--- src/rtl/bin_to_bcd_seq_pkg.sv ---
// bin_to_bcd_seq_pkg: shared FSM state encoding and BCD digit width.
package bin_to_bcd_seq_pkg;
    typedef enum logic [1:0] {IDLE = 2'd0, SHIFT = 2'd1, DONE = 2'd2} state_t;
    localparam int BCD_W = 4;
endpackage

--- src/rtl/bin_to_bcd_seq_add3.sv ---
// bin_to_bcd_seq_add3: double-dabble digit correction, adds 3 when the digit is 5 or more.
module bin_to_bcd_seq_add3 (
    input  logic [3:0] i_d,
    output logic [3:0] o_d
);
    assign o_d = (i_d >= 4'd5) ? i_d + 4'd3 : i_d;
endmodule

--- src/rtl/bin_to_bcd_seq.sv ---
// bin_to_bcd_seq: sequential double-dabble binary-to-BCD converter, one input bit per clock.
module bin_to_bcd_seq
    import bin_to_bcd_seq_pkg::*;
#(
    parameter int W      = 5,
    parameter int DIGITS = 2
) (
    input  logic                    clk,
    input  logic                    rst,
    input  logic                    start,
    input  logic [W-1:0]            bin,
    output logic                    busy,
    output logic                    done,
    output logic [BCD_W*DIGITS-1:0] bcd
);
    localparam int SW = BCD_W * DIGITS;
    localparam int CW = $clog2(W + 1);

    if (10 ** DIGITS <= 2 ** W - 1) begin : g_bad_digits
        $error("bin_to_bcd_seq: DIGITS=%0d too small for W=%0d", DIGITS, W);
    end

    state_t        r_state, w_next;
    logic [CW-1:0] r_cnt;
    logic [SW-1:0] r_scr, r_bcd, w_adj, w_scr;
    logic [W-1:0]  r_sh;
    logic          r_done;

    for (genvar d = 0; d < DIGITS; d++) begin : g_add3
        bin_to_bcd_seq_add3 u_add3 (
            .i_d(r_scr[d*BCD_W +: BCD_W]),
            .o_d(w_adj[d*BCD_W +: BCD_W])
        );
    end

    // The top digit's carry-out is always 0 when DIGITS covers W, so it is dropped.
    assign w_scr = SW'({w_adj, r_sh[W-1]});

    always_comb begin
        w_next = r_state;
        if (r_state == IDLE && start)
            w_next = SHIFT;
        else if (r_state == SHIFT && r_cnt == CW'(1))
            w_next = DONE;
        else if (r_state == DONE)
            w_next = IDLE;
    end

    always_ff @(posedge clk or posedge rst) begin
        if (rst) begin
            r_state <= IDLE;
            r_cnt   <= '0;
            r_scr   <= '0;
            r_sh    <= '0;
            r_bcd   <= '0;
            r_done  <= 1'b0;
        end else begin
            r_state <= w_next;
            r_done  <= 1'b0;
            if (r_state == IDLE && start) begin
                r_sh  <= bin;
                r_scr <= '0;
                r_cnt <= CW'(W);
            end else if (r_state == SHIFT) begin
                r_scr <= w_scr;
                r_sh  <= r_sh << 1;
                r_cnt <= r_cnt - CW'(1);
                if (r_cnt == CW'(1)) begin
                    r_bcd  <= w_scr;
                    r_done <= 1'b1;
                end
            end
        end
    end

    assign busy = (r_state != IDLE);
    assign done = r_done;
    assign bcd  = r_bcd;
endmodule

--- config.mk ---
export PLATFORM = asap7
export DESIGN_NAME = bin_to_bcd_seq
export DESIGN_NICKNAME = d
export VERILOG_FILES = /design/src/rtl/bin_to_bcd_seq_pkg.sv /design/src/rtl/bin_to_bcd_seq_add3.sv /design/src/rtl/bin_to_bcd_seq.sv
export SDC_FILE = /design/constraint.sdc
export NUM_CORES = 1
export LEC_CHECK = 0
export ABC_AREA = 1
export BUFFER_PORTS_ARGS = -buffer_cell BUFx2_ASAP7_75t_R
export CAP_MARGIN = 25
export CORE_ASPECT_RATIO = 2
export CORE_MARGIN = 2.5
export CORE_UTILIZATION = 25
export CORNER = BC
export DETAILED_ROUTE_END_ITERATION = 12
export PLACE_DENSITY = 0.41
export SYNTH_ARGS = -nofsm -noshare
export SYNTH_HDL_FRONTEND = slang
export SYNTH_SLANG_ARGS = --single-unit
--- constraint.sdc ---
# times in ps, capacitances in fF
create_clock -name clk -period 190 [get_ports clk]
set_input_delay 19 -clock clk [delete_from_list [all_inputs] [get_ports clk]]
set_output_delay 19 -clock clk [all_outputs]
set_load 2 [all_outputs]
[Yosys cells after proc, flatten, opt, wreduce, memory -nomap -nowiden]
Index checks and enable logic that the tools add are counted.
Cells by class
  $add $sub $neg: 3
  $mul: 0
  divide/modulo/power cells: 0
  $lt $le $gt $ge: 2
  equality and inequality tests: 3
  shift-type cells: 0
  muxes and demuxes: 14
  bitwise gates (word level): 1
  reductions and logical operators: 7
Operators with widths (count)
  2-to-1 mux 8 bit: 2
  2-to-1 mux 5 bit: 2
  2-to-1 mux 3 bit: 3
  greater-or-equal comparator 4 x 3 -> 1 bit (second input constant): 2
  2-to-1 mux 2 bit: 3
  adder 4 x 2 -> 4 bit (second input constant): 1
  2-to-1 mux 4 bit: 1
  nonzero test 2 bit: 2
  adder 3 x 2 -> 3 bit (second input constant): 1
  equality test 3 x 1 -> 1 bit (second input constant): 1
  2-to-1 mux 1 bit: 3
  AND reduction 3 bit: 1
  nonzero test 3 bit: 1
  subtractor 3 x 1 -> 3 bit (second input constant): 1
  equality test 2 x 1 -> 1 bit (second input constant): 1
  equality test 2 bit (second input constant): 1
  logical AND 1 bit: 2
  logical NOT 2 bit: 1
  NOT 1 bit: 1
Storage, ports and cells
  register bits: 27
  bits in latches: 0
  bits in writable memories: 0
  bits in read-only memories: 0
  output and inout port bits: 10
  word-level logic and storage cells: 36
  memories kept: 0

[Longest topological paths before layout]
Gate-level depths: netlist (run 1).
  word-level depth: 4
  gate-level depth with buffers: 6
  mapped depth without buffers: 6

[Hierarchy]
A second synthesis (run 1) with hierarchy kept.
Unflattened totals
  cells, all modules: 176
  area total of the unflattened synthesis: 25.777 um2
Modules (own cells, without submodules)
  bin_to_bcd_seq: times used 1, cells an instance 144, area each 22.249 um2, seq. area each 10.235 um2
  bin_to_bcd_seq_add3: times used 2, cells an instance 16, area each 1.764 um2, seq. area each 0.000 um2

[Least setup slack after synthesis (run 1)]
OpenSTA, ideal clock, no wires.
  path kind: reg2reg
  from: register r_state[0]
  to: register r_bcd[1], in the netlist bcd[1]
  setup time: 15.0 ps
  arrival: 147.8 ps
  path slack: 27.2 ps
  cell stages (with the launch flop): 7
  buffers on the path: 0
  clock period less this slack: 162.8 ps
  cells stage by stage: DFFASRHQNx1 > INVx3 > NAND2x2 > NOR3x2 > INVx1 > NAND2x1 > NAND2x1
Between the ends
  word-level cells in the longest chain between the ends: 4
  elaborated cells on any way between the ends: 5
  classes of those cells: 1 x eq/ne; 1 x bitwise; 3 x reduce/logical
Ends and longest elaborated chain
  from (decl): RTL line bin_to_bcd_seq.sv:23  | state_t r_state, w_next;
  from (signal assigned): RTL line bin_to_bcd_seq.sv:58  | r_state <= w_next;
  logical NOT 2 bit: RTL line bin_to_bcd_seq.sv:60  | if (r_state == IDLE && start) begin
  logical AND 1 bit: RTL line bin_to_bcd_seq.sv:60
  NOT 1 bit (no source line)
  AND reduction 3 bit (no source line) (*)
  to (signal assigned): RTL line bin_to_bcd_seq.sv:69  | r_bcd <= w_scr;
  to (decl): RTL line bin_to_bcd_seq.sv:25  | logic [SW-1:0] r_scr, r_bcd, w_adj, w_scr;
Every way passes the cells marked *; elsewhere a longest branch is shown, timed or not.
A chain may end at the register's enable or synchronous reset.

[Worst setup path after layout (run 1)]
  from: register r_state[0]
  to: register r_bcd[5], in the netlist bcd[5]
Same word-level chain as after synthesis.

==> results.md, run 1 <==
* Fin. Hold Viols at 0
* # setup viols final at 0
* Slowest-stage cell, CP: DFFASRHQNx1
* DR WL/cell at between 1 and 1.5 um
* Flop-to-flop setup slack at roughly 24 ps
* Final ANT Viol Nets at 0
* Main combinational cell family by area after synthesis: compound AO/OA/AOI/OAI gates
* Cts bufs inserted at 3
* Hpwl dp at around 340 um
* FF-to-FF End: bcd[5]
* DP Worst Slack at roughly 26 ps
* Most frequent cells in the layout: INVx1 (31), BUFx2 (28), DFFASRHQNx1 (27), TIEHIx1 (27), NAND2x1 (17)
* Worst path cell trace: INVx3 > NAND2x2 > NOR3x2 > BUFx6f > NOR2x1 > AOI21x1
* R2r startpoint: r_state[0]
* Yosys top cell by area: DFFASRHQNx1
* M4 routed WL at roughly 23 um
* Fin crit period at approximately 170 ps
* Worst Reg-to-Reg Cells at 6
* Routed M3 length at ~240 um
* Lkg Pwr at around 11 nW
* Placer Congestion at roughly 0.49
* M2 wire length at between 100 and 150 um
* Post_cts resized at 0
* Initial DRC Count at 23
* Share of the synthesized area in the top cell type at 49.30%
* Ports at 18
* Max cap viols at 0
* Total congestion overflow at 0
* Critical Path AT at ~200 ps
* Core Footprint at ~79 um2
* Vias in the first global route at ~1300
* Die span in x at 11.44 um
* Vias per std cell at approximately 4.5
* Final Max Slew Viols at 0
* Die Area at slightly above 200 um2
* CP Capture Type: flop
* Slew @ Worst Pin at just under 70 ps
* Compound-cell area share of the yosys netlist at about a quarter
* Yosys warns at 1
* TritonRoute pass-1 iters at 2
* Buffers on Ports at 17
* Routed via count at 1304
* Layout cell share with drive strength beyond 1 at between 20% and 30%
* Root Driver: BUFx4
* DRC viols at 0
* Max FO, Critical Path at 13
* Max Clock Freq at about 6.0 GHz
* Fin nets at 209
* Post-synthesis sequential area ratio at around half
* GRT Total Usage at under 10%
* Crit path kind: reg -> reg
* Post-Route WL at between 400 and 500 um
* First-pass GRT wire length at about 670 um
* TritonCTS Sinks at 27
* Synth-to-layout area growth at 30.83%
* Final Skew at roughly 2.6 ps
* RSZ-0062 raised after global routing: no
* Largest net degree at the start of global routing at 28
* Cell Pwr Density at 43880 mW/mm2
* Diodes inserted at 0
* Clk Latency, worst-skew pair at about 41 ps
* Worst VDD drop at between 5 and 6 mV
* Hold crit path type: in -> async
* Xor and xnor area share after synthesis at roughly 2.3%
* Simple-gate share of the synthesized area at between 10% and 20%
* Mean Syn Cell Area at 0.1472 um2
* Final cycle utilization of the critical path at 87.45%
* Final non-filler cell total at around 300
* H-tree depth at 1
* PnR worst setup slack at around 24 ps
* Rel. slew slack at 78.94%
* Status: finished, final reports clean
* Post-synthesis adder-cell area fraction at 0%
* Gate Count Post-Synth at approximately 140
* Cell area after synthesis at between 20 and 25 um2
* CP Launch Type: flop
* Post-Place Cells at between 200 and 300
* Critical path required time at roughly 220 ps
* Initial core utilization at a little over a quarter
* Synth area leaders: DFFASRHQNx1 (49%), OAI21x1 (8.4%), NAND2x1 (7.2%), AOI21x1 (6.7%), INVx1 (6.5%)
* Die height at 17.89 um
* TritonCTS clock tree: built
* Row Count at 46
* Max incr delay on CP at between 50 and 60 ps
* Most common cell after layout, fill and taps aside: INVx1
* Clk buf depth at 2
* CTS clk-pin slew, worst paths at between 20 and 25 ps
* Number of synthesized register bits at 27
* Setup TNS at 0 ps
* Synth cell types at 24
[sequential cells by signal, indices dropped and copies added (netlist names)]
name     count
bcd          8
r_scr        8
done         1
r_state      2
r_cnt        3
r_sh         5
[kinds of logic after synthesis]
family / Yosys count
other: 1
AOI/OAI and AO/OA: 42
and+or+nand+nor: 32
xor gates and xnor gates: 3
DFF: 27
buffers and inverters: 36
[worst max-delay path, delay by kind of cell (launching register included)]
kind / cells / cell delay, ps
buf+inv: 2 / 36
simple gates: 3 / 50
flops: 1 / 54
compound gates: 1 / 10
[routing by layer]
layer | up-vias | GRT usage (%) | part of all wire (%)
M6 | 0 | 0 | 0
M4 | 12 | 0.9597 | 5.7
M2 | 735 | 4.218 | 33
M5 | 0 | 1.032 | 2.5
M3 | 30 | 6.140 | 59
M7 | - | 0 | 0
M1 | 527 | - | -
[cell type report]
class	count	area [um2]
tap	92	2.683
tie	27	1.181
timing repair buffer	33	2.537
multi-input combinational	77	8.558
clock buffer	4	0.5395
inverter	32	1.429
sequential	27	10.24
fill	414	51.98
[Yosys cell counts]
cell type,count
AO21x2,1
TIEHIx1,1
NOR3x2,1
OAI22x1,1
AOI21x1,12
BUFx3,1
AOI22x1,4
OA21x2,2
BUFx12f,1
INVx1,31
INVx3,1
AO21x1,5
DFFASRHQNx1,27
AO22x1,2
OR2x2,2
NOR3x1,1
NOR2x1,8
OAI21x1,15
XOR2x2,1
BUFx2,2
AND3x1,1
XNOR2x2,2
NAND2x2,2
NAND2x1,17
[per-stage QoR]
step	hold WS [ps]	total power [mW]	area, um2	utilization, %
floorplan	18.99	0.9570	21.90	-
global placement	32.47	1.067	25.82	32.63
detailed placement	32.66	1.068	25.82	32.63
CTS	8.313	1.213	27.16	34.32
global route	7.509	1.255	27.16	34.32
finish	7.091	1.192	27.16	34.32
[timing repair]
action                                  4_1_cts  5_1_grt
endpoints found under the setup margin        0        0
setup buffers                                 0        0
hold buffers                                 11        0
hold endpoints to repair                     20        0
[where the power goes]
part / internal [mW] / leakage, nW / switching (mW)
sequential: 0.339 / 3.05 / 0.0857
clock: 0.0737 / 0.457 / 0.0679
combinational: 0.249 / 7.74 / 0.378
total: 0.661 / 11.2 / 0.531
[worst max path at each step]
| stage | end | cells past startpoint | from | slack (ps) |
|---|---|---|---|---|
| floorplan | bcd[1] | 6 | r_state[0] | 27 |
| global placement | bcd[5] | 6 | r_state[0] | 28 |
| detailed placement | bcd[5] | 6 | r_state[0] | 26 |
| CTS | bcd[5] | 6 | r_state[0] | 24 |
| global route | bcd[5] | 6 | r_state[0] | 15 |
| finish | bcd[5] | 6 | r_state[0] | 24 |
No activity file was read; power rests on OpenSTA's default activity.
==> run 2, diff against run 1 <==
--- a/config.mk
+++ b/config.mk
@@ -5,7 +5,6 @@
 export SDC_FILE = /design/constraint.sdc
 export NUM_CORES = 1
 export LEC_CHECK = 0
-export ABC_AREA = 1
 export BUFFER_PORTS_ARGS = -buffer_cell BUFx2_ASAP7_75t_R
 export CAP_MARGIN = 25
 export CORE_ASPECT_RATIO = 2
==> results.md, run 2 <==
* Status: finished, final reports clean
* Fin nets at 200
* Synth cell types at 27
* CTS clk-pin slew, worst paths at between 20 and 25 ps
* Post-synthesis adder-cell area fraction at 0%
* Hold depth at 3
* Main combinational cell family by area after synthesis: compound AO/OA/AOI/OAI gates
* First-pass GRT wire length at around 700 um
* Compound-cell area share of the yosys netlist at a little under a quarter
* GRT Total Usage at 2.846%
* Flop-to-flop setup slack at between 15 and 20 ps
* Switching part of the total at between 40% and 50%
* Row Count at 45
* Placer Congestion at ~0.5
* TritonCTS Sinks at 27
* RSZ-0062 raised after global routing: no
* Post_cts resized at 0
* Async set-or-reset flop fraction in the synthesized netlist at 100.0%
* Initial DRC Count at 25
* Final Skew at 2.685 ps
* Initial core utilization at a little over a quarter
* Post-synthesis sequential area ratio at approximately half
* Most frequent cells in the layout: DFFASRHQNx1 (27), TIEHIx1 (27), INVx1 (24), BUFx2 (24), AO21x1 (15)
* Post-Place Cells at about 270
* Slew @ Worst Pin at 75.01 ps
* CP Launch Type: flop
* Gate Count Post-Synth at between 100 and 150
* Xor and xnor area share after synthesis at under 10%
* TritonCTS clock tree: built
* Fin crit period at between 150 and 200 ps
* DR WL/cell at 1.573 um
* Hold crit path type: in -> reg
* Cell Pwr Density at approximately 42000 mW/mm2
* Die Area at about 200 um2
* Die span in x at roughly 11 um
* Post-Route WL at 442 um
* Internal power at ~640 uW
* Final Instance Area at roughly 26 um2
* Fin. Hold Viols at 0
* Max FO, Critical Path at 10
* Total congestion overflow at 0
* Area taken by multi-input logic gates at around 7.7 um2
* Final Max Slew Viols at 0
* Cell area after synthesis at approximately 20 um2
* Max Clock Freq at around 5.7 GHz
* TritonRoute pass-1 iters at 2
* Hpwl dp at 359.9 um
* Diodes inserted at 0
* Final ANT Viol Nets at 0
* DRC viols at 0
* Layout cell share with drive strength beyond 1 at 28.27%
* Net switching power at 439.1 uW
* Predominant post-synthesis flop cell: DFFASRHQNx1
* H-tree depth at 1
* Core Footprint at between 70 and 80 um2
* Count leader, synth: DFFASRHQNx1
* Synth-to-layout area growth at 29.82%
* Simple-gate share of the synthesized area at between 10% and 20%
* # fillers at ~420
* Flop pwr share at 37.3%
* Lkg Pwr at roughly 11 nW
* Share of the synthesized area in the top cell type at 51.43%
* Worst VDD drop at roughly 5 mV
* Max incr delay on CP at between 50 and 60 ps
* Worst Reg-to-Reg Cells at 5
* # setup viols final at 0
* Final non-filler cell total at around 280
* Reg area at between 10 and 15 um2
* Routed via count at 1385
* Clock power share at about a tenth
* CP Capture Type: flop
* Die height at 17.62 um
* Slowest-stage cell, CP: OR5x1
* Buffers on Ports at 17
* Clk Latency, worst-skew pair at between 40 and 50 ps
* Crit path kind: reg -> reg
* Root Driver: BUFx4
* Area after DPL at 25.02 um2
* Yosys warns at 1
* Ports at 18
* Top cells by count, synth: DFFASRHQNx1 (27), INVx1 (24), AO21x1 (15)
* Largest net degree at the start of global routing at 28
* Max cap viols at 0
* Cts bufs inserted at 3
* Logic pwr share at ~53%
* Worst path cell trace: INVx2 > OR5x1 > INVx8 > AND4x1 > AOI21x1
* Yosys top cell by area: DFFASRHQNx1
* Synth area leaders: DFFASRHQNx1 (51%), AO21x1 (6.6%), INVx1 (5.3%), NAND2x1 (4.4%), AOI21x1 (4.1%)
* Critical Path AT at between 200 and 250 ps
* Critical path required time at 227 ps
* Mean Syn Cell Area at approximately 0.15 um2
* Vias per std cell at between 4 and 5
* Setup TNS at 0 ps
* Final cycle utilization of the critical path at about nine tenths
* Clk buf depth at 2
* Number of synthesized register bits at 27
* Vias in the first global route at about 1400
* Rel. slew slack at between 70% and 80%
-- run 2: kinds of logic (layout without fill, tap and decap cells) --
group                  count (synthesis)  count (layout)
AND/OR/NAND/NOR                       31              31
AO/OA/AOI/OAI                         42              42
XOR/XNOR                               2               2
flip-flops                            27              27
buffers and inverters                 34              62
other                                  1              27
-- run 2: repair_timing --
item	4_1_cts	5_1_grt
hold buffers	6	0
setup buffers	0	0
endpoints found under the hold margin	14	0
-- run 2: per-stage QoR --
stage / power [mW] / hold WS (ps) / util, % / setup WS [ps]
3_5_place_dp: 0.9867 / 35.18 / 32.87 / 18.28
5_1_grt: 1.134 / 0.5582 / 33.95 / 8.329
3_3_place_gp: 0.9844 / 35.57 / 32.87 / 22.35
4_1_cts: 1.098 / 0.5272 / 33.95 / 15.41
6_report: 1.082 / 0.2097 / 33.95 / 15.40
2_1_floorplan: 0.8644 / 22.73 / - / 27.25
-- run 2: path summary, 6_finish.rpt --
check	from	end
max	r_state[1]	bcd[1]
min	bin[0]	r_sh[0]
max reg2reg	r_state[1]	bcd[1]
min reg2reg	bcd[1]	bcd[1]
max in group asynchronous	rst	r_sh[3]
min in group asynchronous	rst	r_scr[5]
-- run 2: critical path: cells and delay by family (launching register included) --
family	cells	cell delay, ps
buffers and inverters	2	24
DFF	1	48
and+or+nand+nor	2	87
AOI/OAI and AO/OA	1	7
-- run 2: cell type report --
class                   count  share of cell area [%]
repair buffers             32                   9.537
tie cells                  27                   4.571
clock buffers               4                   1.467
flip-flops and latches     27                   39.62
multi-input cells          75                   29.80
inverters                  26                   4.853
well taps                  90                   10.16
-- run 2: layer usage --
metal	vias up	track usage [%]	routed length, um
M1	533	-	-
M2	787	4.719	135
M3	51	6.803	264
M4	14	1.008	28
M5	0	1.081	13
M6	0	0	0
M7	-	0	0
-- run 2: power groups by stage --
stage	Combinational (mW)	Clock (mW)	Sequential (mW)
global placement	0.573	0	0.411
global route	0.603	0.120	0.411
CTS	0.580	0.112	0.405
detailed placement	0.574	0	0.412
floorplan	0.472	0	0.393
finish	0.569	0.110	0.403
==> run 3, diff against run 2 <==
--- a/config.mk
+++ b/config.mk
@@ -9,10 +9,10 @@
 export CAP_MARGIN = 25
 export CORE_ASPECT_RATIO = 2
 export CORE_MARGIN = 2.5
-export CORE_UTILIZATION = 25
+export CORE_UTILIZATION = 45
 export CORNER = BC
 export DETAILED_ROUTE_END_ITERATION = 12
-export PLACE_DENSITY = 0.41
+export PLACE_DENSITY = 0.64
 export SYNTH_ARGS = -nofsm -noshare
 export SYNTH_HDL_FRONTEND = slang
 export SYNTH_SLANG_ARGS = --single-unit
==> constraint.sdc (replaced) <==
# times in ps, capacitances in fF
create_clock -name clk -period 190 [get_ports clk]
set_input_delay 9.5 -clock clk [delete_from_list [all_inputs] [get_ports clk]]
set_output_delay 9.5 -clock clk [all_outputs]
set_load 2 [all_outputs]
==> results.md, run 3 (synthesis results as in run 2) <==
* Status: finished, final reports clean
* Critical Path AT at ~210 ps
* Row Count at 34
* Fin nets at between 200 and 250
* Worst path cell trace: BUFx3 > AND3x1 > BUFx3 > AO32x1 > AO21x1 > BUFx2
* Cell Pwr Density at ~43000 mW/mm2
* Initial core utilization at between 40 and 50%
* Fin. Hold Viols at 0
* Max incr delay on CP at roughly 51 ps
* Slew @ Worst Pin at between 70 and 80 ps
* Fin crit period at approximately 190 ps
* Die height at approximately 14 um
* Routed M3 length at 238 um
* Max FO, Critical Path at 12
* Vias in the first global route at ~1400
* Clk buf depth at 2
* CP Capture Type: flop
* RSZ-0062 raised after global routing: no
* Final Max Slew Viols at 0
* Layout cell share with drive strength beyond 1 at 31.16%
* Lkg Pwr at roughly 11 nW
* Setup TNS at 0 ps
* CTS clk-pin slew, worst paths at 32 ps
* Hpwl dp at roughly 330 um
* Final ANT Viol Nets at 0
* Worst VDD drop at 11.41 mV
* Die span in x at 9.702 um
* Most common cell after layout, fill and taps aside: BUFx2
* DR WL/cell at between 1.5 and 2 um
* Most frequent cells in the layout: BUFx2 (34), DFFASRHQNx1 (27), TIEHIx1 (27), INVx1 (24), AO21x1 (15)
* Final Skew at 4.090 ps
* WP buf/inv at 3
* Max Clock Freq at between 5 and 6 GHz
* TritonCTS Sinks at 27
* Core Footprint at roughly 43 um2
* Cts bufs inserted at 3
* Finished Core Util at 60.64%
* TritonRoute pass-1 iters at 3
* H-tree depth at 1
* Post-Route WL at 404 um
* DRC viols at 0
* Hold crit path type: in -> async
* Slowest-stage cell, CP: DFFASRHQNx1
* M4 routed WL at just under 30 um
* Post_cts resized at 0
* Max cap viols at 0
* Critical path required time at about 220 ps
* Initial DRC Count at 26
* Cell mode on critical path: BUFx3
* Synth-to-layout area growth at 29.89%
* Largest net degree at the start of global routing at 17
* Rel. slew slack at approximately three quarters
* Placer Congestion at between 0.5 and 0.6
* Root Driver: BUFx2
* # setup viols final at 0
* Vias per std cell at between 5 and 6
* GRT Total Usage at 3.532%
* Diodes inserted at 0
* First-pass GRT wire length at 638 um
* CP Launch Type: flop
* Clk Latency, worst-skew pair at a little under 40 ps
* M2 wire length at 124 um
* Routed via count at 1399
* TritonCTS clock tree: built
* Final cycle utilization of the critical path at a little over nine tenths
* Buffers on Ports at 17
* CP delay by family, top: buffers and inverters
* Crit path kind: reg -> reg
* Ports at 18
* Die Area at 139.7 um2
* Total congestion overflow at 0
## run 3: changes by cell type in the layout (fill, tap and decap cells not counted), sizes merged
| cell | delta |
|---|---|
| BUF | +8 |
## run 3: metrics by stage
stage               power (mW)  hold slack (ps)  instances  cell area [um2]  worst slack (ps)
floorplan               0.8644            13.23        163            21.04             27.25
global placement        0.9673            25.66        248            24.29             22.29
detailed placement      0.9758            25.49        248            24.29             18.49
CTS                      1.119            5.445        266            25.76             3.469
global route             1.158            5.517        267            25.85            0.1209
finish                   1.114            5.813        267            25.85             3.331
## run 3: final cells by class
cell class / count / area, um2
Clock buffer: 4 / 0.4520
Fill cell: 252 / 16.78
Inverter: 26 / 1.254
Multi-Input combinational cell: 75 / 7.698
Sequential cell: 27 / 10.24
Tap cell: 68 / 1.983
Tie cell: 27 / 1.181
Timing Repair Buffer: 40 / 3.047
## run 3: timing repair
item	in CTS	in global routing
setup buffers	0	1
setup endpoints to repair	0	4
hold buffers	14	0
hold endpoints to repair	17	0
## run 3: tightest hold or removal path, delay by kind of cell
kind     cells  cell delay, ps
buf+inv      4              64
## run 3: layer usage
metal | track usage, % | up-vias | part of all wire (%)
M5 | 1.356 | 0 | 3.0
M1 | - | 549 | -
M3 | 8.583 | 50 | 59
M4 | 1.380 | 11 | 7.2
M2 | 5.545 | 789 | 31
M7 | 0 | - | 0
M6 | 0 | 0 | 0
## run 3: path summary, 6_finish.rpt
check | cells past startpoint | from | end | slack, ps
min reg2reg | 1 | bcd[1] | bcd[1] | 40
max reg2reg | 6 | r_state[1] | r_sh[1] | 3
min in group clk | 4 | start | r_scr[0] | 10
max | 6 | r_state[1] | r_sh[1] | 3
min | 4 | rst | r_cnt[1] | 6
max in group asynchronous | 5 | rst | bcd[6] | 128
## run 3: power by group
group          internal, mW  switching, mW
registers             0.325         0.0824
clock network        0.0576         0.0649
logic                 0.290          0.295
